The PDK used here is ASAP7 with modified .lib files: the timing, capacitance and power values were changed, while the .lef, .gds and wire RC files are unchanged. All results below are for the modified .lib, and differ from what the original PDK gives.

**config.mk**
```make
export PLATFORM = asap7
export DESIGN_NAME = frog_game_ctrl_flat
export DESIGN_NICKNAME = d
export VERILOG_FILES = /design/src/rtl/frog_game_ctrl_if.sv /design/src/rtl/frog_game_ctrl.sv /design/src/flat_wrapper.sv
export SDC_FILE = /design/constraint.sdc
export NUM_CORES = 1
export LEC_CHECK = 0
export BUFFER_PORTS_ARGS = -buffer_cell BUFx2_ASAP7_75t_R
export CORE_ASPECT_RATIO = 0.5
export CORE_UTILIZATION = 28
export CORNER = TC
export CTS_CLUSTER_SIZE = 10
export DETAILED_ROUTE_END_ITERATION = 8
export PLACE_DENSITY_LB_ADDON = 0.08
export SYNTH_ARGS = -nofsm -noshare
export SYNTH_HDL_FRONTEND = slang
export SYNTH_SLANG_ARGS = --single-unit
export TC_NLDM_LIB_FILES = /design/modified/asap7sc7p5t_AO_RVT_TT_nldm_211120.lib /design/modified/asap7sc7p5t_INVBUF_RVT_TT_nldm_220122.lib /design/modified/asap7sc7p5t_OA_RVT_TT_nldm_211120.lib /design/modified/asap7sc7p5t_SIMPLE_RVT_TT_nldm_211120.lib /design/modified/asap7sc7p5t_SEQ_RVT_TT_nldm_220123.lib
export TNS_END_PERCENT = 20
```
**constraint.sdc**
```tcl
# times in ps, capacitances in fF
create_clock -name FROGCTRL_CLOCK_50 -period 520 [get_ports FROGCTRL_CLOCK_50]
set_clock_uncertainty 5 [all_clocks]
set_input_delay 104 -clock FROGCTRL_CLOCK_50 [delete_from_list [all_inputs] [get_ports FROGCTRL_CLOCK_50]]
set_output_delay 104 -clock FROGCTRL_CLOCK_50 [all_outputs]
set_load 2 [all_outputs]
```
**src/rtl/frog_game_ctrl_if.sv**
```systemverilog
`default_nettype none
// +-----------------------------------------------------------------------------+
// | frog_game_ctrl_if : frog position / vehicle rows in, game state out          |
// | Rev 1.0                                                                     |
// +-----------------------------------------------------------------------------+
interface frog_game_ctrl_if #(
  parameter int DATAWIDTH_BUS      = 8,
  parameter int DATAWIDTH_SELECTOR = 3
);
  logic                          FROGCTRL_START;
  logic [DATAWIDTH_SELECTOR-1:0] FROGCTRL_PX_IN;
  logic [DATAWIDTH_SELECTOR-1:0] FROGCTRL_PY_IN;
  logic [DATAWIDTH_BUS-1:0]      FROGCTRL_VEH7_IN;
  logic [DATAWIDTH_BUS-1:0]      FROGCTRL_VEH6_IN;
  logic [DATAWIDTH_BUS-1:0]      FROGCTRL_VEH5_IN;
  logic [DATAWIDTH_BUS-1:0]      FROGCTRL_VEH4_IN;
  logic [DATAWIDTH_BUS-1:0]      FROGCTRL_VEH3_IN;
  logic [DATAWIDTH_BUS-1:0]      FROGCTRL_VEH2_IN;
  logic [DATAWIDTH_BUS-1:0]      FROGCTRL_VEH1_IN;
  logic                          FROGCTRL_INI_OUT;
  logic                          FROGCTRL_HIT_OUT;
  logic [2:0]                    FROGCTRL_LIVES_OUT;
  logic [3:0]                    FROGCTRL_SCORE_OUT;
  logic [2:0]                    FROGCTRL_STATE_OUT;

  modport master (
    output FROGCTRL_START, FROGCTRL_PX_IN, FROGCTRL_PY_IN,
           FROGCTRL_VEH7_IN, FROGCTRL_VEH6_IN, FROGCTRL_VEH5_IN, FROGCTRL_VEH4_IN,
           FROGCTRL_VEH3_IN, FROGCTRL_VEH2_IN, FROGCTRL_VEH1_IN,
    input  FROGCTRL_INI_OUT, FROGCTRL_HIT_OUT, FROGCTRL_LIVES_OUT,
           FROGCTRL_SCORE_OUT, FROGCTRL_STATE_OUT
  );

  modport slave (
    input  FROGCTRL_START, FROGCTRL_PX_IN, FROGCTRL_PY_IN,
           FROGCTRL_VEH7_IN, FROGCTRL_VEH6_IN, FROGCTRL_VEH5_IN, FROGCTRL_VEH4_IN,
           FROGCTRL_VEH3_IN, FROGCTRL_VEH2_IN, FROGCTRL_VEH1_IN,
    output FROGCTRL_INI_OUT, FROGCTRL_HIT_OUT, FROGCTRL_LIVES_OUT,
           FROGCTRL_SCORE_OUT, FROGCTRL_STATE_OUT
  );
endinterface
`default_nettype wire

```
**src/rtl/frog_game_ctrl.sv**
```systemverilog
`default_nettype none
// +-----------------------------------------------------------------------------+
// | frog_game_ctrl : collision/goal detection, lives, score and respawn control |
// | Optional macro FROGCTRL_GRACE_EN adds post-respawn collision immunity.       |
// | Rev 1.0                                                                     |
// +-----------------------------------------------------------------------------+
module frog_game_ctrl #(
  parameter int DATAWIDTH_BUS      = 8,
  parameter int DATAWIDTH_SELECTOR = 3,
  parameter int LIVES_INIT         = 3,
  parameter int GOAL_ROW           = 7,
  parameter int HOLD_CYCLES        = 16
`ifdef FROGCTRL_GRACE_EN
  ,
  parameter int GRACE_CYCLES       = 32
`endif
) (
  input  wire logic        FROGCTRL_CLOCK_50,
  input  wire logic        FROGCTRL_RESET,
  frog_game_ctrl_if.slave  bus
);

  typedef enum logic [2:0] {
    S_IDLE = 3'd0,
    S_PLAY = 3'd1,
    S_HIT  = 3'd2,
    S_WIN  = 3'd3,
    S_OVER = 3'd4
  } state_t;

  localparam logic [2:0]                    c_lives_init = 3'(LIVES_INIT);
  localparam logic [7:0]                    c_hold_load  = 8'(HOLD_CYCLES - 1);
  localparam logic [DATAWIDTH_SELECTOR-1:0] c_goal_row   = DATAWIDTH_SELECTOR'(GOAL_ROW);

  state_t                   state_q;
  logic                     ini_q;
  logic                     hit_q;
  logic [2:0]               lives_q;
  logic [3:0]               score_q;
  logic [7:0]               timer_q;
  logic [DATAWIDTH_BUS-1:0] row_sel;
  logic                     coll;
  logic                     coll_eff;
  logic                     goal;
  logic                     respawn;

  // Row 0 is the safe starting lane and never carries vehicles.
  always_comb begin
    row_sel = '0;
    case (bus.FROGCTRL_PY_IN)
      3'd1:    row_sel = bus.FROGCTRL_VEH1_IN;
      3'd2:    row_sel = bus.FROGCTRL_VEH2_IN;
      3'd3:    row_sel = bus.FROGCTRL_VEH3_IN;
      3'd4:    row_sel = bus.FROGCTRL_VEH4_IN;
      3'd5:    row_sel = bus.FROGCTRL_VEH5_IN;
      3'd6:    row_sel = bus.FROGCTRL_VEH6_IN;
      3'd7:    row_sel = bus.FROGCTRL_VEH7_IN;
      default: row_sel = '0;
    endcase
  end

  assign coll = row_sel[bus.FROGCTRL_PX_IN];
  assign goal = (bus.FROGCTRL_PY_IN == c_goal_row);

  // Every INI pulse (start, restart, respawn) comes from this one term.
  assign respawn = (((state_q == S_IDLE) || (state_q == S_OVER)) && bus.FROGCTRL_START) ||
                   ((state_q == S_WIN) && (timer_q == 8'd0)) ||
                   ((state_q == S_HIT) && (timer_q == 8'd0) && (lives_q != 3'd0));

`ifdef FROGCTRL_GRACE_EN
  logic [7:0] grace_q;

  always_ff @(posedge FROGCTRL_CLOCK_50 or negedge FROGCTRL_RESET) begin
    if (!FROGCTRL_RESET) begin
      grace_q <= 8'd0;
    end else if (respawn) begin
      grace_q <= 8'(GRACE_CYCLES);
    end else if ((state_q == S_PLAY) && (grace_q != 8'd0)) begin
      grace_q <= grace_q - 8'd1;
    end
  end

  assign coll_eff = coll && (grace_q == 8'd0);
`else
  assign coll_eff = coll;
`endif

  always_ff @(posedge FROGCTRL_CLOCK_50 or negedge FROGCTRL_RESET) begin
    if (!FROGCTRL_RESET) begin
      state_q <= S_IDLE;
      ini_q   <= 1'b1;
      hit_q   <= 1'b0;
      lives_q <= 3'd0;
      score_q <= 4'd0;
      timer_q <= 8'd0;
    end else begin
      ini_q <= respawn;
      hit_q <= 1'b0;
      case (state_q)
        S_IDLE, S_OVER: begin
          if (bus.FROGCTRL_START) begin
            state_q <= S_PLAY;
            lives_q <= c_lives_init;
            score_q <= 4'd0;
          end
        end
        S_PLAY: begin
          if (coll_eff) begin
            state_q <= S_HIT;
            hit_q   <= 1'b1;
            timer_q <= c_hold_load;
            if (lives_q != 3'd0) lives_q <= lives_q - 3'd1;
          end else if (goal) begin
            state_q <= S_WIN;
            timer_q <= c_hold_load;
            if (score_q != 4'd15) score_q <= score_q + 4'd1;
          end
        end
        S_HIT: begin
          if (timer_q == 8'd0) state_q <= (lives_q == 3'd0) ? S_OVER : S_PLAY;
          else                 timer_q <= timer_q - 8'd1;
        end
        S_WIN: begin
          if (timer_q == 8'd0) state_q <= S_PLAY;
          else                 timer_q <= timer_q - 8'd1;
        end
        default: state_q <= S_IDLE;
      endcase
    end
  end

  assign bus.FROGCTRL_INI_OUT   = ini_q;
  assign bus.FROGCTRL_HIT_OUT   = hit_q;
  assign bus.FROGCTRL_LIVES_OUT = lives_q;
  assign bus.FROGCTRL_SCORE_OUT = score_q;
  assign bus.FROGCTRL_STATE_OUT = state_q;

endmodule
`default_nettype wire

```
**src/flat_wrapper.sv**
```systemverilog
// flat-port wrapper written by rule: the top's interface ports become plain ports
module frog_game_ctrl_flat 
#(
  parameter int DATAWIDTH_BUS      = 8,
  parameter int DATAWIDTH_SELECTOR = 3,
  parameter int LIVES_INIT         = 3,
  parameter int GOAL_ROW           = 7,
  parameter int HOLD_CYCLES        = 16

)
  (FROGCTRL_CLOCK_50, FROGCTRL_RESET, bus_FROGCTRL_START, bus_FROGCTRL_PX_IN, bus_FROGCTRL_PY_IN, bus_FROGCTRL_VEH7_IN, bus_FROGCTRL_VEH6_IN, bus_FROGCTRL_VEH5_IN, bus_FROGCTRL_VEH4_IN, bus_FROGCTRL_VEH3_IN, bus_FROGCTRL_VEH2_IN, bus_FROGCTRL_VEH1_IN, bus_FROGCTRL_INI_OUT, bus_FROGCTRL_HIT_OUT, bus_FROGCTRL_LIVES_OUT, bus_FROGCTRL_SCORE_OUT, bus_FROGCTRL_STATE_OUT);
  frog_game_ctrl_if #(.DATAWIDTH_BUS(DATAWIDTH_BUS), .DATAWIDTH_SELECTOR(DATAWIDTH_SELECTOR)) bus_i ();
  input  wire logic FROGCTRL_CLOCK_50;
  input  wire logic FROGCTRL_RESET;
  input wire logic [$bits(bus_i.FROGCTRL_START)-1:0] bus_FROGCTRL_START;
  input wire logic [$bits(bus_i.FROGCTRL_PX_IN)-1:0] bus_FROGCTRL_PX_IN;
  input wire logic [$bits(bus_i.FROGCTRL_PY_IN)-1:0] bus_FROGCTRL_PY_IN;
  input wire logic [$bits(bus_i.FROGCTRL_VEH7_IN)-1:0] bus_FROGCTRL_VEH7_IN;
  input wire logic [$bits(bus_i.FROGCTRL_VEH6_IN)-1:0] bus_FROGCTRL_VEH6_IN;
  input wire logic [$bits(bus_i.FROGCTRL_VEH5_IN)-1:0] bus_FROGCTRL_VEH5_IN;
  input wire logic [$bits(bus_i.FROGCTRL_VEH4_IN)-1:0] bus_FROGCTRL_VEH4_IN;
  input wire logic [$bits(bus_i.FROGCTRL_VEH3_IN)-1:0] bus_FROGCTRL_VEH3_IN;
  input wire logic [$bits(bus_i.FROGCTRL_VEH2_IN)-1:0] bus_FROGCTRL_VEH2_IN;
  input wire logic [$bits(bus_i.FROGCTRL_VEH1_IN)-1:0] bus_FROGCTRL_VEH1_IN;
  output wire logic [$bits(bus_i.FROGCTRL_INI_OUT)-1:0] bus_FROGCTRL_INI_OUT;
  output wire logic [$bits(bus_i.FROGCTRL_HIT_OUT)-1:0] bus_FROGCTRL_HIT_OUT;
  output wire logic [$bits(bus_i.FROGCTRL_LIVES_OUT)-1:0] bus_FROGCTRL_LIVES_OUT;
  output wire logic [$bits(bus_i.FROGCTRL_SCORE_OUT)-1:0] bus_FROGCTRL_SCORE_OUT;
  output wire logic [$bits(bus_i.FROGCTRL_STATE_OUT)-1:0] bus_FROGCTRL_STATE_OUT;
  assign bus_i.FROGCTRL_START = bus_FROGCTRL_START;
  assign bus_i.FROGCTRL_PX_IN = bus_FROGCTRL_PX_IN;
  assign bus_i.FROGCTRL_PY_IN = bus_FROGCTRL_PY_IN;
  assign bus_i.FROGCTRL_VEH7_IN = bus_FROGCTRL_VEH7_IN;
  assign bus_i.FROGCTRL_VEH6_IN = bus_FROGCTRL_VEH6_IN;
  assign bus_i.FROGCTRL_VEH5_IN = bus_FROGCTRL_VEH5_IN;
  assign bus_i.FROGCTRL_VEH4_IN = bus_FROGCTRL_VEH4_IN;
  assign bus_i.FROGCTRL_VEH3_IN = bus_FROGCTRL_VEH3_IN;
  assign bus_i.FROGCTRL_VEH2_IN = bus_FROGCTRL_VEH2_IN;
  assign bus_i.FROGCTRL_VEH1_IN = bus_FROGCTRL_VEH1_IN;
  assign bus_FROGCTRL_INI_OUT = bus_i.FROGCTRL_INI_OUT;
  assign bus_FROGCTRL_HIT_OUT = bus_i.FROGCTRL_HIT_OUT;
  assign bus_FROGCTRL_LIVES_OUT = bus_i.FROGCTRL_LIVES_OUT;
  assign bus_FROGCTRL_SCORE_OUT = bus_i.FROGCTRL_SCORE_OUT;
  assign bus_FROGCTRL_STATE_OUT = bus_i.FROGCTRL_STATE_OUT;
  frog_game_ctrl #(.DATAWIDTH_BUS(DATAWIDTH_BUS), .DATAWIDTH_SELECTOR(DATAWIDTH_SELECTOR), .LIVES_INIT(LIVES_INIT), .GOAL_ROW(GOAL_ROW), .HOLD_CYCLES(HOLD_CYCLES)) u_core (.FROGCTRL_CLOCK_50(FROGCTRL_CLOCK_50), .FROGCTRL_RESET(FROGCTRL_RESET), .bus(bus_i));
endmodule
```
**asap7_excerpts/config.mk**
```make
# From asap7/config.mk (excerpt)
# The design's config.mk overrides what is set with ?=.
export DONT_USE_CELLS          = *x1p*_ASAP7* *xp*_ASAP7*
export DONT_USE_CELLS          += SDF* ICG*
export IO_PLACER_H             ?= M4
export IO_PLACER_V             ?= M5
export PLACE_DENSITY ?= 0.60
export MIN_ROUTING_LAYER       ?= M2
export MIN_CLK_ROUTING_LAYER   ?= M4
export MAX_ROUTING_LAYER       ?= M7
```
**asap7_excerpts/tech.lef**
```lef
# From asap7/lef/asap7_tech_1x_201209.lef (excerpt)
LAYER M2
  TYPE ROUTING ;
  DIRECTION HORIZONTAL ;
  WIDTH 0.018 ;
  PITCH 0.045 0.036 ;
END M2
LAYER M3
  TYPE ROUTING ;
  DIRECTION VERTICAL ;
  PITCH 0.036 ;
  WIDTH 0.018 ;
END M3
LAYER M4
  TYPE ROUTING ;
  DIRECTION HORIZONTAL ;
  PITCH 0.048 ;
  WIDTH 0.024 ;
END M4
LAYER M5
  TYPE ROUTING ;
  DIRECTION VERTICAL ;
  PITCH 0.048 ;
  WIDTH 0.024 ;
END M5
LAYER M6
  TYPE ROUTING ;
  DIRECTION HORIZONTAL ;
  PITCH 0.064 ;
  WIDTH 0.032 ;
END M6
LAYER M7
  TYPE ROUTING ;
  DIRECTION VERTICAL ;
  PITCH 0.064 ;
  WIDTH 0.032 ;
  TYPE ROUTING ;
  DIRECTION VERTICAL ;
END M7
# From asap7/lef/asap7sc7p5t_28_R_1x_220121a.lef (excerpt)
SITE asap7sc7p5t
  CLASS CORE ;
  SIZE 0.054 BY 0.270 ;
END asap7sc7p5t
```
**asap7_excerpts/setRC.tcl**
```tcl
# From asap7/setRC.tcl (excerpt)
# kohm/um and fF/um, for estimates until the routed wires are extracted.
set_layer_rc -layer M2 -resistance 4.62311E-02 -capacitance 1.84542E-01
set_layer_rc -layer M3 -resistance 3.63251E-02 -capacitance 1.53955E-01
set_layer_rc -layer M4 -resistance 2.03083E-02 -capacitance 1.89434E-01
set_layer_rc -layer M5 -resistance 1.93005E-02 -capacitance 1.71593E-01
set_layer_rc -layer M6 -resistance 1.18619E-02 -capacitance 1.76146E-01
set_layer_rc -layer M7 -resistance 1.25311E-02 -capacitance 1.47030E-01
set_wire_rc -signal -resistance 3.23151E-02 -capacitance 1.73323E-01
set_wire_rc -clock -resistance 5.13971E-02 -capacitance 1.44549E-01
```
**asap7_excerpts/modified/cells.lib**
```liberty
/* modified .lib: these are not the original PDK's values */
/* An excerpt, not the whole library; the values are the modified ones that the flow read. Cells:
   for some kinds of gate, the type with the most total area after synthesis of the first run. Some
   cells of the worst setup path after layout of the first run are included. Delay tables are given
   for some arcs of that path, cut to the rows and columns near its slews and loads. Of an arc's
   conditions, only those that set its delay on the path are kept. The other tables are samples, cut
   to their first index points. All files have the units and conditions of the first. Everything
   else is left out. */
/* /design/modified/asap7sc7p5t_AO_RVT_TT_nldm_211120.lib (modified) */
library (asap7sc7p5t_AO_RVT_TT_nldm_211120) {
  delay_model : table_lookup;
  capacitive_load_unit (1,ff);
  leakage_power_unit : "1pW";
  time_unit : "1ps";
  voltage_unit : "1V";
  nom_voltage : 0.7;
  lu_table_template (delay_template_7x7_x1) {
    variable_1 : input_net_transition;
    variable_2 : total_output_net_capacitance;
  }
  power_lut_template (power_template_7x7_x1) {
    variable_1 : input_transition_time;
    variable_2 : total_output_net_capacitance;
  }
  cell (AO211x2_ASAP7_75t_R) {
    area : 0.23328;
    pin (Y) {
      direction : output;
      function : "(A1 * A2) + (B) + (C)";
      timing () {
        related_pin : "C";
        timing_sense : positive_unate;
        timing_type : combinational;
        when : "(A1 * !A2 * !B)";
        cell_rise (delay_template_7x7_x1) {
          index_1 ("10, 20, 40");
          index_2 ("1.44, 2.88");
          values ( \
            "30.4218, 35.2546", \
            "34.9785, 39.7899", \
            "43.1831, 48.0077" \
          );
        }
      }
    }
    pin (A1) {
      direction : input;
      capacitance : 1.26651;
    }
    pin (A2) {
      direction : input;
      capacitance : 1.19335;
    }
    pin (B) {
      direction : input;
      capacitance : 1.14819;
    }
    pin (C) {
      direction : input;
      capacitance : 1.20382;
    }
  }
  cell (AO21x1_ASAP7_75t_R) {
    area : 0.08748;
    leakage_power () {
      value : 106.773;
    }
    pin (Y) {
      direction : output;
      function : "(A1 * A2) + (B)";
      internal_power () {
        related_pin : "B";
        when : "(!A1 * !A2)";
        rise_power (power_template_7x7_x1) {
          index_1 ("5, 10, 20");
          index_2 ("0.72, 1.44, 2.88");
          values ( \
            "0.0566003, 0.0588706, 0.0607292", \
            "0.0542707, 0.0564127, 0.0583397", \
            "0.0519882, 0.0537934, 0.0562251" \
          );
        }
      }
    }
    pin (A1) {
      direction : input;
      capacitance : 0.778435;
    }
    pin (A2) {
      direction : input;
      capacitance : 0.798028;
    }
    pin (B) {
      direction : input;
      capacitance : 0.799032;
    }
  }
  cell (AO21x2_ASAP7_75t_R) {
    area : 0.10206;
    pin (Y) {
      direction : output;
      function : "(A1 * A2) + (B)";
      timing () {
        related_pin : "B";
        timing_sense : positive_unate;
        timing_type : combinational;
        when : "(!A1 * A2)";
        cell_fall (delay_template_7x7_x1) {
          index_1 ("20, 40");
          index_2 ("5.76, 11.52, 23.04");
          values ( \
            "51.1401, 64.5522, 89.8837", \
            "57.5889, 71.0417, 96.3683" \
          );
        }
      }
    }
    pin (A1) {
      direction : input;
      capacitance : 0.778875;
    }
    pin (A2) {
      direction : input;
      capacitance : 0.80052;
    }
    pin (B) {
      direction : input;
      capacitance : 0.801424;
    }
  }
}
/* /design/modified/asap7sc7p5t_INVBUF_RVT_TT_nldm_220122.lib (modified) */
library (asap7sc7p5t_INVBUF_RVT_TT_nldm_211120) {
  lu_table_template (delay_template_7x7_x1) {
    variable_1 : input_net_transition;
    variable_2 : total_output_net_capacitance;
  }
  cell (BUFx12f_ASAP7_75t_R) {
    area : 0.26244;
    leakage_power () {
      value : 425.643;
    }
    pin (Y) {
      direction : output;
      function : "A";
    }
    pin (A) {
      direction : input;
      capacitance : 2.20231;
    }
  }
  cell (BUFx2_ASAP7_75t_R) {
    area : 0.0729;
    pin (Y) {
      direction : output;
      function : "A";
      timing () {
        related_pin : "A";
        timing_sense : positive_unate;
        timing_type : combinational;
        cell_fall (delay_template_7x7_x1) {
          index_1 ("5, 10");
          index_2 ("2.88, 5.76, 11.52");
          values ( \
            "30.34, 37.7605, 51.4068", \
            "32.7468, 40.1682, 53.8152" \
          );
        }
      }
    }
    pin (A) {
      direction : input;
      capacitance : 0.502222;
    }
  }
  cell (INVx1_ASAP7_75t_R) {
    area : 0.04374;
    leakage_power () {
      value : 33.2532;
    }
    pin (Y) {
      direction : output;
      function : "!A";
    }
    pin (A) {
      direction : input;
      capacitance : 0.731515;
    }
  }
  cell (INVx3_ASAP7_75t_R) {
    area : 0.0729;
    pin (Y) {
      direction : output;
      function : "!A";
      timing () {
        related_pin : "A";
        timing_sense : negative_unate;
        timing_type : combinational;
        cell_rise (delay_template_7x7_x1) {
          index_1 ("10, 20, 40, 80");
          index_2 ("5.76, 11.52, 23.04");
          values ( \
            "20.6604, 32.4978, 56.1704", \
            "26.4909, 38.2621, 61.8982", \
            "35.9668, 50.0669, 73.8285", \
            "48.8403, 68.4272, 97.1227" \
          );
        }
      }
    }
    pin (A) {
      direction : input;
      capacitance : 2.08489;
    }
  }
}
/* /design/modified/asap7sc7p5t_OA_RVT_TT_nldm_211120.lib (modified) */
library (asap7sc7p5t_OA_RVT_TT_nldm_211120) {
  lu_table_template (delay_template_7x7_x1) {
    variable_1 : input_net_transition;
    variable_2 : total_output_net_capacitance;
  }
  cell (OA21x2_ASAP7_75t_R) {
    area : 0.10206;
    leakage_power () {
      value : 88.911;
    }
    pin (Y) {
      direction : output;
      function : "(A1 * B) + (A2 * B)";
    }
    pin (A1) {
      direction : input;
      capacitance : 0.660074;
    }
    pin (A2) {
      direction : input;
      capacitance : 0.69602;
    }
    pin (B) {
      direction : input;
      capacitance : 0.681458;
    }
  }
  cell (OAI21x1_ASAP7_75t_R) {
    area : 0.11664;
    pin (Y) {
      direction : output;
      function : "(!A1 * !A2) + (!B)";
      timing () {
        related_pin : "B";
        timing_sense : negative_unate;
        timing_type : combinational;
        when : "(!A1 * A2)";
        cell_fall (delay_template_7x7_x1) {
          index_1 ("20, 40, 80");
          index_2 ("2.88, 5.76, 11.52, 23.04");
          values ( \
            "18.7918, 26.7386, 42.7622, 74.2682", \
            "24.3106, 33.353, 49.2546, 80.6863", \
            "31.9929, 43.8286, 62.1848, 93.9695" \
          );
        }
      }
    }
    pin (A1) {
      direction : input;
      capacitance : 1.32376;
    }
    pin (A2) {
      direction : input;
      capacitance : 1.13347;
    }
    pin (B) {
      direction : input;
      capacitance : 1.48832;
    }
  }
}
/* /design/modified/asap7sc7p5t_SIMPLE_RVT_TT_nldm_211120.lib (modified) */
library (asap7sc7p5t_SIMPLE_RVT_TT_nldm_211120) {
  lu_table_template (delay_template_7x7_x1) {
    variable_1 : input_net_transition;
    variable_2 : total_output_net_capacitance;
  }
  power_lut_template (power_template_7x7_x1) {
    variable_1 : input_transition_time;
    variable_2 : total_output_net_capacitance;
  }
  cell (AND2x2_ASAP7_75t_R) {
    area : 0.08748;
    leakage_power () {
      value : 113.837;
    }
    pin (Y) {
      direction : output;
      function : "(A * B)";
      internal_power () {
        related_pin : "B";
        rise_power (power_template_7x7_x1) {
          index_1 ("5, 10");
          index_2 ("1.44, 2.88");
          values ( \
            "0.0945524, 0.098833", \
            "0.0927261, 0.0969597" \
          );
        }
      }
    }
    pin (A) {
      direction : input;
      capacitance : 0.463993;
    }
    pin (B) {
      direction : input;
      capacitance : 0.505269;
    }
  }
  cell (AND3x1_ASAP7_75t_R) {
    area : 0.08748;
    pin (Y) {
      direction : output;
      function : "(A * B * C)";
      timing () {
        related_pin : "B";
        timing_sense : positive_unate;
        timing_type : combinational;
        cell_rise (delay_template_7x7_x1) {
          index_1 ("40, 80, 160");
          index_2 ("1.44, 2.88");
          values ( \
            "40.5801, 48.3647", \
            "47.5569, 55.4877", \
            "57.2984, 65.3588" \
          );
        }
      }
    }
    pin (A) {
      direction : input;
      capacitance : 0.566165;
    }
    pin (B) {
      direction : input;
      capacitance : 0.530894;
    }
    pin (C) {
      direction : input;
      capacitance : 0.530198;
    }
  }
  cell (NAND2x1_ASAP7_75t_R) {
    area : 0.08748;
    leakage_power () {
      value : 84.849;
    }
    pin (Y) {
      direction : output;
      function : "(!A) + (!B)";
    }
    pin (A) {
      direction : input;
      capacitance : 1.40606;
    }
    pin (B) {
      direction : input;
      capacitance : 1.40627;
    }
  }
  cell (NAND2x2_ASAP7_75t_R) {
    area : 0.1458;
    pin (Y) {
      direction : output;
      function : "(!A) + (!B)";
      timing () {
        related_pin : "A";
        timing_sense : negative_unate;
        timing_type : combinational;
        cell_rise (delay_template_7x7_x1) {
          index_1 ("40, 80");
          index_2 ("1.44, 2.88");
          values ( \
            "37.507, 44.7516", \
            "51.1583, 61.3859" \
          );
        }
      }
    }
    pin (A) {
      direction : input;
      capacitance : 2.72931;
    }
    pin (B) {
      direction : input;
      capacitance : 2.89612;
    }
  }
  cell (NOR2x1_ASAP7_75t_R) {
    area : 0.08748;
    leakage_power () {
      value : 67.2915;
    }
    pin (Y) {
      direction : output;
      function : "(!A * !B)";
      timing () {
        related_pin : "A";
        timing_sense : negative_unate;
        timing_type : combinational;
        cell_rise (delay_template_7x7_x1) {
          index_1 ("5, 10, 20");
          index_2 ("0.72, 1.44, 2.88");
          values ( \
            "11.965, 15.582, 22.7076", \
            "13.9035, 17.549, 24.7116", \
            "16.9811, 21.0377, 28.2387" \
          );
        }
      }
    }
    pin (A) {
      direction : input;
      capacitance : 0.931265;
    }
    pin (B) {
      direction : input;
      capacitance : 0.945977;
    }
  }
  cell (OR3x1_ASAP7_75t_R) {
    area : 0.08748;
    leakage_power () {
      value : 59.2719;
    }
    pin (Y) {
      direction : output;
      function : "(A) + (B) + (C)";
      timing () {
        related_pin : "A";
        timing_sense : positive_unate;
        timing_type : combinational;
        cell_rise (delay_template_7x7_x1) {
          index_1 ("5, 10, 20");
          index_2 ("0.72, 1.44");
          values ( \
            "17.4292, 21.4382", \
            "19.6243, 23.6257", \
            "23.3906, 27.4017" \
          );
        }
      }
    }
    pin (A) {
      direction : input;
      capacitance : 0.680235;
    }
    pin (B) {
      direction : input;
      capacitance : 0.636021;
    }
    pin (C) {
      direction : input;
      capacitance : 0.63635;
    }
  }
  cell (TIEHIx1_ASAP7_75t_R) {
    area : 0.04374;
    leakage_power () {
      value : 0.482258;
    }
    pin (H) {
      direction : output;
      function : "1";
    }
  }
}
/* /design/modified/asap7sc7p5t_SEQ_RVT_TT_nldm_220123.lib (modified) */
library (asap7sc7p5t_SEQ_RVT_TT_nldm_220123) {
  lu_table_template (delay_template_7x7) {
    variable_1 : input_net_transition;
    variable_2 : total_output_net_capacitance;
  }
  power_lut_template (passive_power_template_7x1) {
    variable_1 : input_transition_time;
  }
  cell (DFFASRHQNx1_ASAP7_75t_R) {
    area : 0.37908;
    leakage_power () {
      value : 158.705;
    }
    pin (QN) {
      direction : output;
      function : "IQN";
      timing () {
        related_pin : "CLK";
        timing_sense : non_unate;
        timing_type : rising_edge;
        cell_rise (delay_template_7x7) {
          index_1 ("5, 10, 20");
          index_2 ("0.72, 1.44, 2.88");
          values ( \
            "61.0303, 67.2024, 77.3519", \
            "63.0827, 69.2528, 79.4092", \
            "67.0757, 73.2663, 83.4117" \
          );
        }
      }
    }
    pin (CLK) {
      direction : input;
      capacitance : 0.513818;
      internal_power () {
        when : "(!D * !RESETN * !SETN * !QN)";
        rise_power (passive_power_template_7x1) {
          index_1 ("5, 10");
          values ( \
            "0.141517, 0.139977" \
          );
        }
      }
    }
    pin (D) {
      direction : input;
      capacitance : 0.623464;
    }
    pin (RESETN) {
      direction : input;
      capacitance : 0.821167;
    }
    pin (SETN) {
      direction : input;
      capacitance : 1.19819;
    }
    ff (IQN,IQNN) {
      clear : "!SETN";
      clocked_on : "CLK";
      next_state : "!D";
      preset : "!RESETN";
    }
  }
}
```
Results with the modified .lib:
Use of the excerpt's cells after synthesis of the first run
Cells by type
  DFFASRHQNx1: count 20, area 7.582 µm²
  AND2x2: count 27, area 2.362 µm²
  AO21x1: count 27, area 2.362 µm²
  AND3x1: count 17, area 1.487 µm²
  INVx1: count 26, area 1.137 µm²
  AO211x2: count 4, area 0.933 µm²
  OA21x2: count 9, area 0.919 µm²
  BUFx12f: count 2, area 0.525 µm²
  OR3x1: count 6, area 0.525 µm²
  NAND2x1: count 5, area 0.437 µm²
  NAND2x2: count 3, area 0.437 µm²
  OAI21x1: count 3, area 0.350 µm²
  NOR2x1: count 3, area 0.262 µm²
  BUFx2: count 3, area 0.219 µm²
  AO21x2: count 2, area 0.204 µm²
  INVx3: count 2, area 0.146 µm²
  TIEHIx1: count 1, area 0.044 µm²
  types not in the excerpt (19): count 58, area 7.203 µm²
  total: count 218, area 27.133 µm²

Slew, load and delay along the final worst setup path of the first run
With extracted wires. A load is pins plus wire; the timer also models wire resistance, so a delay can differ from the table's value at that load.
Launch
  path kind: input to register
  arrival at the input port: 104.0 ps
Arcs
  BUFx2: arc A->Y, edge in and out fall->fall, wire delay to the input 0.0 ps, slew at the input 0.1 ps, load 3.93 fF, cell delay 30.5 ps
  INVx3: arc A->Y, edge in and out fall->rise, wire delay to the input 0.4 ps, slew at the input 26.0 ps, load 10.80 fF, cell delay 39.3 ps
  AND3x1: arc B->Y, edge in and out rise->rise, wire delay to the input 2.1 ps, slew at the input 59.5 ps, load 2.57 fF, cell delay 50.1 ps
  AO21x1: arc A2->Y, edge in and out rise->rise, wire delay to the input 0.1 ps, slew at the input 35.2 ps, load 1.27 fF, cell delay 35.6 ps
  AO211x2: arc C->Y, edge in and out rise->rise, wire delay to the input 0.1 ps, slew at the input 21.6 ps, load 1.44 fF, cell delay 35.5 ps
  AOI221x1: arc A1->Y, edge in and out rise->fall, wire delay to the input 0.2 ps, slew at the input 18.7 ps, load 0.84 fF, cell delay 27.5 ps
  AO21x2: arc B->Y, edge in and out fall->fall, wire delay to the input 0.0 ps, slew at the input 33.3 ps, load 9.40 fF, cell delay 63.1 ps
  NAND2x2: arc A->Y, edge in and out fall->rise, wire delay to the input 1.9 ps, slew at the input 53.5 ps, load 2.32 fF, cell delay 47.1 ps
  OAI21x1: arc B->Y, edge in and out rise->fall, wire delay to the input 0.2 ps, slew at the input 47.4 ps, load 9.28 fF, cell delay 44.7 ps
  INVx5: arc A->Y, edge in and out fall->rise, wire delay to the input 0.8 ps, slew at the input 68.7 ps, load 3.11 fF, cell delay 27.4 ps
  OA21x2: arc A2->Y, edge in and out rise->rise, wire delay to the input 0.2 ps, slew at the input 31.6 ps, load 0.70 fF, cell delay 25.5 ps
At the end point
  data arrival time: 536.5 ps
  data required time: 574.9 ps
  path slack: 38.4 ps

Results with the modified .lib:
==> results.yml, run 1 <==
run_status:
  status: "completed"
synthesis:
  synthSimpleGateAreaFrac_pct: 28.7
  yosysWarnings: 1
  syn_area_um2: 27.1
  synth_ff_type: "DFFASRHQNx1"
  ys_top_cells_by_area: "DFFASRHQNx1 28%, AND2x2 8.7%, AO21x1 8.7%"
  ys_ff_latch: 20
  synth_compound_area_share_pct: 32.7
  synthAdderAreaFrac_pct: 0
  async_flop_share_pct: 100
  synth_top_cell_by_area: "DFFASRHQNx1"
  synth_xor_area_share_pct: 0
  post_synth_num_cell_types: 36
  synth.top_cell.area_share_pct: 27.9
  ys_seq_area_share_pct: 27.9
  syn_avg_cell_area_um2: 0.124
  synthCells: 218
  synth_comb_area_leader: "compound AO/OA/AOI/OAI gates"
  yosys-top-cells-count: "27 x AND2x2, 27 x AO21x1, 26 x INVx1"
placed_design:
  dpl.hpwl_um: 584
  dp_worst_setup_slack_ps: -45.6
  place_congestion: 0.530
  port_buffers: 76
sta:
  worst_slew_pin_slew_ps: 171
  timing.final.ws_setup_ps: 38.4
  fmax_mhz: 2080
  drv_slew: 0
  finalHoldViolations: 0
  rsz0062_at_grt: "no"
  setup_violations: 0
  layout_min_cycle_time_ps: 482
  fin_hold_ws_ps: 37.9
  fin_crit_sh_pct: 92.6
  slew-limit-headroom_pct: 46.5
clock_tree:
  htreeDepth: 1
  cts_buffers: 3
  cts_tree: "built"
  cts-resized-gates: 0
  cts.path.max_buffers: 2
  worstSkewPairLatency_ps: 77
  cts-root-buf: "BUFx4"
  path_clk_slew_ps: 36
  ctsHoldBuffers: 0
  cts_setup_buffers: 0
  cts_sinks: 20
final_layout:
  n_antenna_cell: 0
  ff_latch_area_um2: 7.58
  area_delta_synth_final_pct: 32.5
  multi_input_area_um2: 16.7
  nets: 391
  fill_cells: 502
  drive_gt1_share_pct: 47.4
power_and_ir_drop:
  powerDensity_mw_per_mm2: 5900
  p_total_uw: 212
  p_leak_uw: 0.0179
  vdd_drop_max_v: 0.00151
job:
  max_cap_violations: 0
route:
  routedWlPerCell_um: 1.87
  finalWirelength_um: 702
  drt_iter0_markers: 38
  first_pass_iters: 3
  ant_nets: 0
  viasPerCell: 6.53
  dr_total_vias: 2447
  drc: 0
setup_path:
  worstSetupStartpointType: "input pin"
  crit_path_max_fanout: 12
  worstSetupEndpointType: "register"
  cp.arrival_ps: 536
  cp.required_ps: 575
  critPathKind: "in2reg"
floorplan:
  ios: 77
  rows: 25
  die_area_um2: 143
  die_x_um: 15.9
  start_util_pct: 29.0
  dieHeight_um: 8.96
  fp.coreArea_um2: 93.7
grt:
  grt_usage_pct: 6.23
  grt_pass1_wl_mm: 1.15
  grt_max_degree: 21
  gr-total-overflow: 0
  grt_pass1_vias: 2483
hold_path:
  min_path_type: "in2async"
cells in the final DEF (no fill, tap or decap), types with 6 or more instances in the layout:
cell type,n
INVx1,26
BUFx2,76
AO21x1,27
OR3x1,6
OA21x2,9
AND3x1,17
AND4x1,14
DFFASRHQNx1,20
BUFx3,13
TIEHIx1,20
AND2x2,27
AO221x1,7
kinds of logic after synthesis:
logic type      Yosys count
flops                    20
compound gates           74
other cells               1
simple gates             83
buf+inv                  40
cell type report:
type	count	area share (%)
multi-input combinational	157	46.6
sequential	20	21.1
timing repair buffer	94	20.6
inverter	30	4.18
tap	50	4.06
tie	20	2.43
clock buffer	3	0.852
clock inverter	1	0.203
state kept, by name (all words and copies together) (netlist names):
name and cells:
u_core.bus.FROGCTRL_HIT_OUT 1, u_core.bus.FROGCTRL_STATE_OUT 3, u_core.bus.FROGCTRL_LIVES_OUT 3, u_core.bus.FROGCTRL_INI_OUT 1, u_core.bus.FROGCTRL_SCORE_OUT 4, u_core.timer_q 8
power breakdown:
part,internal [uW],switching (uW),total (uW)
registers,32.7,20.9,53.6
clock network,8.23,16.6,24.9
logic,46.4,87.3,134
worst paths after layout:
| check | from | end | slack (ps) | depth (start not counted) |
|---|---|---|---|---|
| max reg2reg | u_core.timer_q[1] | u_core.bus.FROGCTRL_STATE_OUT[0] | 51 | 8 |
| max in group asynchronous | FROGCTRL_RESET | u_core.bus.FROGCTRL_INI_OUT | 400 | 1 |
| max | bus_FROGCTRL_PY_IN[0] | u_core.timer_q[0] | 38 | 11 |
| min in group FROGCTRL_CLOCK_50 | u_core.timer_q[7] | u_core.timer_q[7] | 65 | 1 |
| min reg2reg | u_core.timer_q[7] | u_core.timer_q[7] | 65 | 1 |
| min | FROGCTRL_RESET | u_core.bus.FROGCTRL_LIVES_OUT[2] | 38 | 1 |
layer usage:
metal | vias to the layer above | GRT usage [%] | wire, um
M7 | - | 0 | 0
M6 | 0 | 0.138 | 0
M5 | 2 | 2.61 | 44
M4 | 46 | 2.22 | 53
M3 | 113 | 12.1 | 322
M2 | 1303 | 13.4 | 281
M1 | 983 | - | -
per-stage QoR:
step / area, um2 / cells / utilization (%) / setup TNS, ps
after floorplan: 28.0 / 237 / - / -0.750
after global placement: 35.6 / 371 / 38.0 / -476
after detailed placement: 35.6 / 371 / 38.0 / -589
after CTS: 35.9 / 375 / 38.4 / 0
after global routing: 35.9 / 375 / 38.4 / 0
final: 35.9 / 375 / 38.4 / 0
critical path, stage by stage:
cell	delay (ps)
BUFx2	31
INVx3	39
AND3x1	50
AO21x1	36
AO211x2	36
AOI221x1	27
AO21x2	63
NAND2x2	47
OAI21x1	45
INVx5	27
OA21x2	25
Power figures use the tool's default switching activity.
==> run 2: changes to the inputs <==
--- a/config.mk
+++ b/config.mk
@@ -11,7 +11,8 @@
 export CORNER = TC
 export CTS_CLUSTER_SIZE = 10
 export DETAILED_ROUTE_END_ITERATION = 8
-export PLACE_DENSITY_LB_ADDON = 0.08
+export GPL_ROUTABILITY_DRIVEN = 0
+export PLACE_DENSITY = 0.61
 export SYNTH_ARGS = -nofsm -noshare
 export SYNTH_HDL_FRONTEND = slang
 export SYNTH_SLANG_ARGS = --single-unit
Results with the modified .lib:
==> run 2 against run 1 <==
Net effect:
- clock power about the same
- flip-flop and latch count stayed put
- critical path type unchanged
- critical endpoint is now u_core.bus.FROGCTRL_LIVES_OUT[0]
- power shrank 1.1%
==> results.yml, run 2 (same netlist as run 1, synthesis figures left out) <==
run_status:
  status: "completed"
floorplan:
  rows: 25
  start_util_pct: 29.0
  die_x_um: 15.9
  die_area_um2: 143
  fp.coreArea_um2: 93.7
  ios: 77
  dieHeight_um: 8.96
clock_tree:
  ctsHoldBuffers: 0
  cts-root-buf: "BUFx4"
  cts_sinks: 20
  cts_buffers: 3
  htreeDepth: 1
  cts-resized-gates: 0
  cts.path.max_buffers: 2
  cts_setup_buffers: 0
  worstSkewPairLatency_ps: 78
  cts_tree: "built"
  path_clk_slew_ps: 37
sta:
  worst_slew_pin_slew_ps: 178
  fin_hold_ws_ps: 38.1
  tns_ps: 0
  fin_crit_sh_pct: 94.9
  fmax_mhz: 2030
  setup_violations: 0
  finalHoldViolations: 0
  rsz0062_at_grt: "no"
  slew-limit-headroom_pct: 44.4
  layout_min_cycle_time_ps: 493
  drv_slew: 0
setup_path:
  cp.required_ps: 574
  cpMostUsedCell: "OA21x2"
  crit_path_max_fanout: 13
  max_stage_delay_ps: 73
  worstSetupEndpointType: "register"
  critPathTopFamily: "compound AO/OA/AOI/OAI gates"
  crit_buf_inv: 2
  cp_slowest_cell: "OR3x2"
  cp.arrival_ps: 547
  crit_chain: "BUFx2 -> BUFx3 -> AND4x1 -> AO211x2 -> OA21x2 -> AOI221x1 -> AO21x2 -> OR3x2 -> NAND2x2 -> OA21x2"
  critPathKind: "in2reg"
  worstSetupStartpointType: "input pin"
route:
  ant_nets: 0
  viasPerCell: 6.68
  first_pass_iters: 4
  drt_iter0_markers: 80
  drc: 0
  routedWlPerCell_um: 1.86
  finalWirelength_um: 695
  dr_total_vias: 2498
grt:
  grt_pass1_wl_mm: 1.15
  gr-total-overflow: 0
  grt_pass1_vias: 2459
  grt_usage_pct: 6.19
  grt_max_degree: 21
power_and_ir_drop:
  vdd_drop_max_v: 0.00161
  p_leak_uw: 0.0176
  powerDensity_mw_per_mm2: 5870
final_layout:
  n_antenna_cell: 0
  ff_latch_area_um2: 7.58
  post-route-util_pct: 38.1
  area_delta_synth_final_pct: 31.7
  top_register: "u_core.timer_q"
  fill_cells: 470
  mostFrequentLayoutCell: "BUFx2"
  final_cell_mix: "76 x BUFx2, 27 x AND2x2, 27 x AO21x1"
  multi_input_area_um2: 16.7
  nets: 390
  drive_gt1_share_pct: 47.2
  largest_register_ffs: 8
placed_design:
  port_buffers: 76
  dpl.hpwl_um: 586
hold_path:
  min_path_type: "in2async"
job:
  max_cap_violations: 0
-- run 2: cell count changes in the layout (fill, tap and decap cells not counted), sizes merged --
cell  previous run  this run
BUF             97        96
-- run 2: area by class of cell --
class	instances	share of cell area, %
Tie cell	20	2.45
Inverter	30	4.20
Timing Repair Buffer	93	20.2
Sequential cell	20	21.2
Clock inverter	1	0.204
Clock buffer	3	0.857
Multi-Input combinational cell	157	46.8
Tap cell	50	4.08
-- run 2: where the power goes --
part,internal [uW],switching [uW],total [uW]
Clock,8.22,16.4,24.6
Combinational,44.6,86.8,131
Sequential,32.7,21.1,53.7
Total,85.6,124,210
-- run 2: worst register-to-register path, delay by kind of cell (launching register included) --
| kind | cells | stage delay (ps) |
|---|---|---|
| buffers and inverters | 1 | 33 |
| AOI/OAI and AO/OA | 2 | 108 |
| and+or+nand+nor | 5 | 221 |
| DFF | 1 | 96 |
-- run 2: metal layers --
| layer | wire [um] | part of all wire (%) | global-route usage (%) | vias up |
|---|---|---|---|---|
| M3 | 317 | 46 | 11.8 | 165 |
| M4 | 70 | 10 | 2.30 | 48 |
| M5 | 47 | 6.8 | 2.58 | 0 |
| M1 | - | - | - | 981 |
| M2 | 259 | 37 | 13.6 | 1304 |
| M7 | 0 | 0 | 0 | - |
| M6 | 0 | 0 | 0 | 0 |
-- run 2: final timing paths --
check / slack (ps) / end / startpoint / cells past startpoint
max: 27 / u_core.bus.FROGCTRL_LIVES_OUT[0] / bus_FROGCTRL_PY_IN[1] / 10
min: 38 / u_core.timer_q[1] / FROGCTRL_RESET / 1
max reg2reg: 42 / u_core.bus.FROGCTRL_STATE_OUT[0] / u_core.timer_q[1] / 8
min reg2reg: 65 / u_core.timer_q[7] / u_core.timer_q[7] / 1
max in group asynchronous: 400 / u_core.bus.FROGCTRL_INI_OUT / FROGCTRL_RESET / 1
min in group FROGCTRL_CLOCK_50: 65 / u_core.timer_q[7] / u_core.timer_q[7] / 1
-- run 2: metrics by stage --
step	area (um2)	cells	setup slack, ps	power [uW]
4_1_cts	35.7	374	27.3	211
3_3_place_gp	35.4	370	-50.4	183
3_5_place_dp	35.4	370	-57.9	186
5_1_grt	35.7	374	10.9	220
2_1_floorplan	28.0	237	-0.479	155
6_report	35.7	374	26.7	210
==> run 3: changes to the inputs <==
--- a/config.mk
+++ b/config.mk
@@ -6,7 +6,7 @@
 export NUM_CORES = 1
 export LEC_CHECK = 0
 export BUFFER_PORTS_ARGS = -buffer_cell BUFx2_ASAP7_75t_R
-export CORE_ASPECT_RATIO = 0.5
+export CORE_ASPECT_RATIO = 0.6
 export CORE_UTILIZATION = 28
 export CORNER = TC
 export CTS_CLUSTER_SIZE = 10
Results with the modified .lib:
==> run 3 against run 2 <==
Net effect:
- worst hold slack got worse by 1.5 ps
- cell area is the same
- sequential power shrank 4.5%
- first-iteration DRC count down 21%
- power increased by 1.8%
- final cell count increased by 1.1%
- critical endpoint is now u_core.bus.FROGCTRL_STATE_OUT[0]
- highest routed layer unchanged
==> results.yml, run 3 (same netlist as run 1, synthesis figures left out) <==
run_status:
  status: "completed"
sta:
  drv_slew: 0
  tns_ps: 0
  worst_slew_pin_slew_ps: 177
  fin_crit_sh_pct: 96.1
  setup_violations: 0
  timing.final.ws_setup_ps: 20.1
  finalHoldViolations: 0
  layout_min_cycle_time_ps: 500
  slew-limit-headroom_pct: 44.7
  rsz0062_at_grt: "no"
  fmax_mhz: 2000
placed_design:
  port_buffers: 76
  dp_worst_setup_slack_ps: -62.3
  dp.cells: 374
  dpl.hpwl_um: 588
floorplan:
  fp.coreArea_um2: 92.1
  die_x_um: 14.7
  rows: 27
  ios: 77
  start_util_pct: 29.5
  die_area_um2: 142
  dieHeight_um: 9.63
route:
  top_layer_used: "M5"
  viasPerCell: 6.69
  drt_iter0_markers: 63
  ant_nets: 0
  dr_total_vias: 2527
  first_pass_iters: 2
  drt-m2-wl_um: 307
  finalWirelength_um: 700
  routed-wl-m4_um: 80
  wl_m3_um: 267
  routedWlPerCell_um: 1.85
  drc: 0
grt:
  grt_usage_pct: 6.35
  gr-total-overflow: 0
  grt_pass1_wl_mm: 1.15
  grt_max_degree: 24
  grt_pass1_vias: 2389
clock_tree:
  cts.path.max_buffers: 2
  cts-root-buf: "BUFx4"
  htreeDepth: 1
  ctsHoldBuffers: 0
  cts_sinks: 20
  cts_buffers: 3
  cts-resized-gates: 0
  cts_setup_buffers: 0
  cts_tree: "built"
  path_clk_slew_ps: 36
  worstSkewPairLatency_ps: 77
final_layout:
  drive_gt1_share_pct: 47.2
  fill_cells: 469
  top_register: "u_core.timer_q"
  mostFrequentLayoutCell: "BUFx2"
  largest_register_ffs: 8
  final_cells: 378
  n_antenna_cell: 0
  final_cell_mix: "76 x BUFx2, 27 x AND2x2, 27 x AO21x1"
  nets: 390
  area_delta_synth_final_pct: 31.7
setup_path:
  max_stage_delay_ps: 66
  r2r_setup_slack_ps: 36
  critPathKind: "in2reg"
  cp.required_ps: 573
  cp.arrival_ps: 553
  r2r-start: "u_core.timer_q[2]"
  crit_path_max_fanout: 12
  critPathTopFamily: "compound AO/OA/AOI/OAI gates"
  cp_slowest_cell: "AO21x2"
  cp-startpoint: "bus_FROGCTRL_PY_IN[1]"
  crit_buf_inv: 3
  crit_chain: "BUFx2 -> BUFx3 -> AND2x2 -> AO22x1 -> OA21x2 -> AOI221x1 -> AO21x2 -> AO221x1 -> INVx1 -> AO211x2"
  worstSetupStartpointType: "input pin"
  worstSetupEndpointType: "register"
power_and_ir_drop:
  p_leak_uw: 0.0176
  vdd_drop_max_v: 0.00191
  powerDensity_mw_per_mm2: 5980
hold_path:
  min_path_type: "in2async"
job:
  max_cap_violations: 0
run 3: cell count changes in the layout (fill, tap and decap cells not counted):
cell | previous run | this run
BUFx6f | 3 | 1
BUFx3 | 14 | 16
run 3: path summary, 6_finish.rpt:
check,endpoint,cells after the start
min,u_core.bus.FROGCTRL_STATE_OUT[1],1
max in group asynchronous,u_core.bus.FROGCTRL_INI_OUT,1
max reg2reg,u_core.bus.FROGCTRL_STATE_OUT[0],8
max,u_core.bus.FROGCTRL_STATE_OUT[0],10
min reg2reg,u_core.timer_q[7],1
min in group FROGCTRL_CLOCK_50,u_core.timer_q[7],1
run 3: area by class of cell:
class / instances / area (um2) / share of cell area (%)
timing repair buffer: 93 / 7.09 / 19.8
multi-input combinational: 157 / 16.7 / 46.8
inverter: 30 / 1.50 / 4.20
clock inverter: 1 / 0.0729 / 0.204
clock buffer: 3 / 0.306 / 0.857
tap: 54 / 1.57 / 4.41
tie: 20 / 0.875 / 2.45
sequential: 20 / 7.58 / 21.2
run 3: report_power, final:
part | switching [uW] | total [uW] | internal (uW)
clock | 16.2 | 24.4 | 8.22
combinational | 90.8 | 138 | 47.2
sequential | 18.6 | 51.3 | 32.7
run 3: through the flow:
| step | util (%) | hold WS [ps] | power (uW) | instance area (um2) |
|---|---|---|---|---|
| floorplan | - | 63.8 | 155 | 28.0 |
| global placement | 38.4 | 70.2 | 188 | 35.4 |
| detailed placement | 38.4 | 66.7 | 189 | 35.4 |
| CTS | 38.8 | 39.2 | 214 | 35.7 |
| global route | 38.8 | 38.1 | 226 | 35.7 |
| finish | 38.8 | 36.6 | 214 | 35.7 |
run 3: metal layers:
metal | GRT usage [%] | up-vias
M7 | 0 | -
M6 | 0 | 0
M5 | 2.66 | 0
M4 | 2.34 | 49
M3 | 9.81 | 178
M2 | 16.5 | 1319
M1 | - | 981
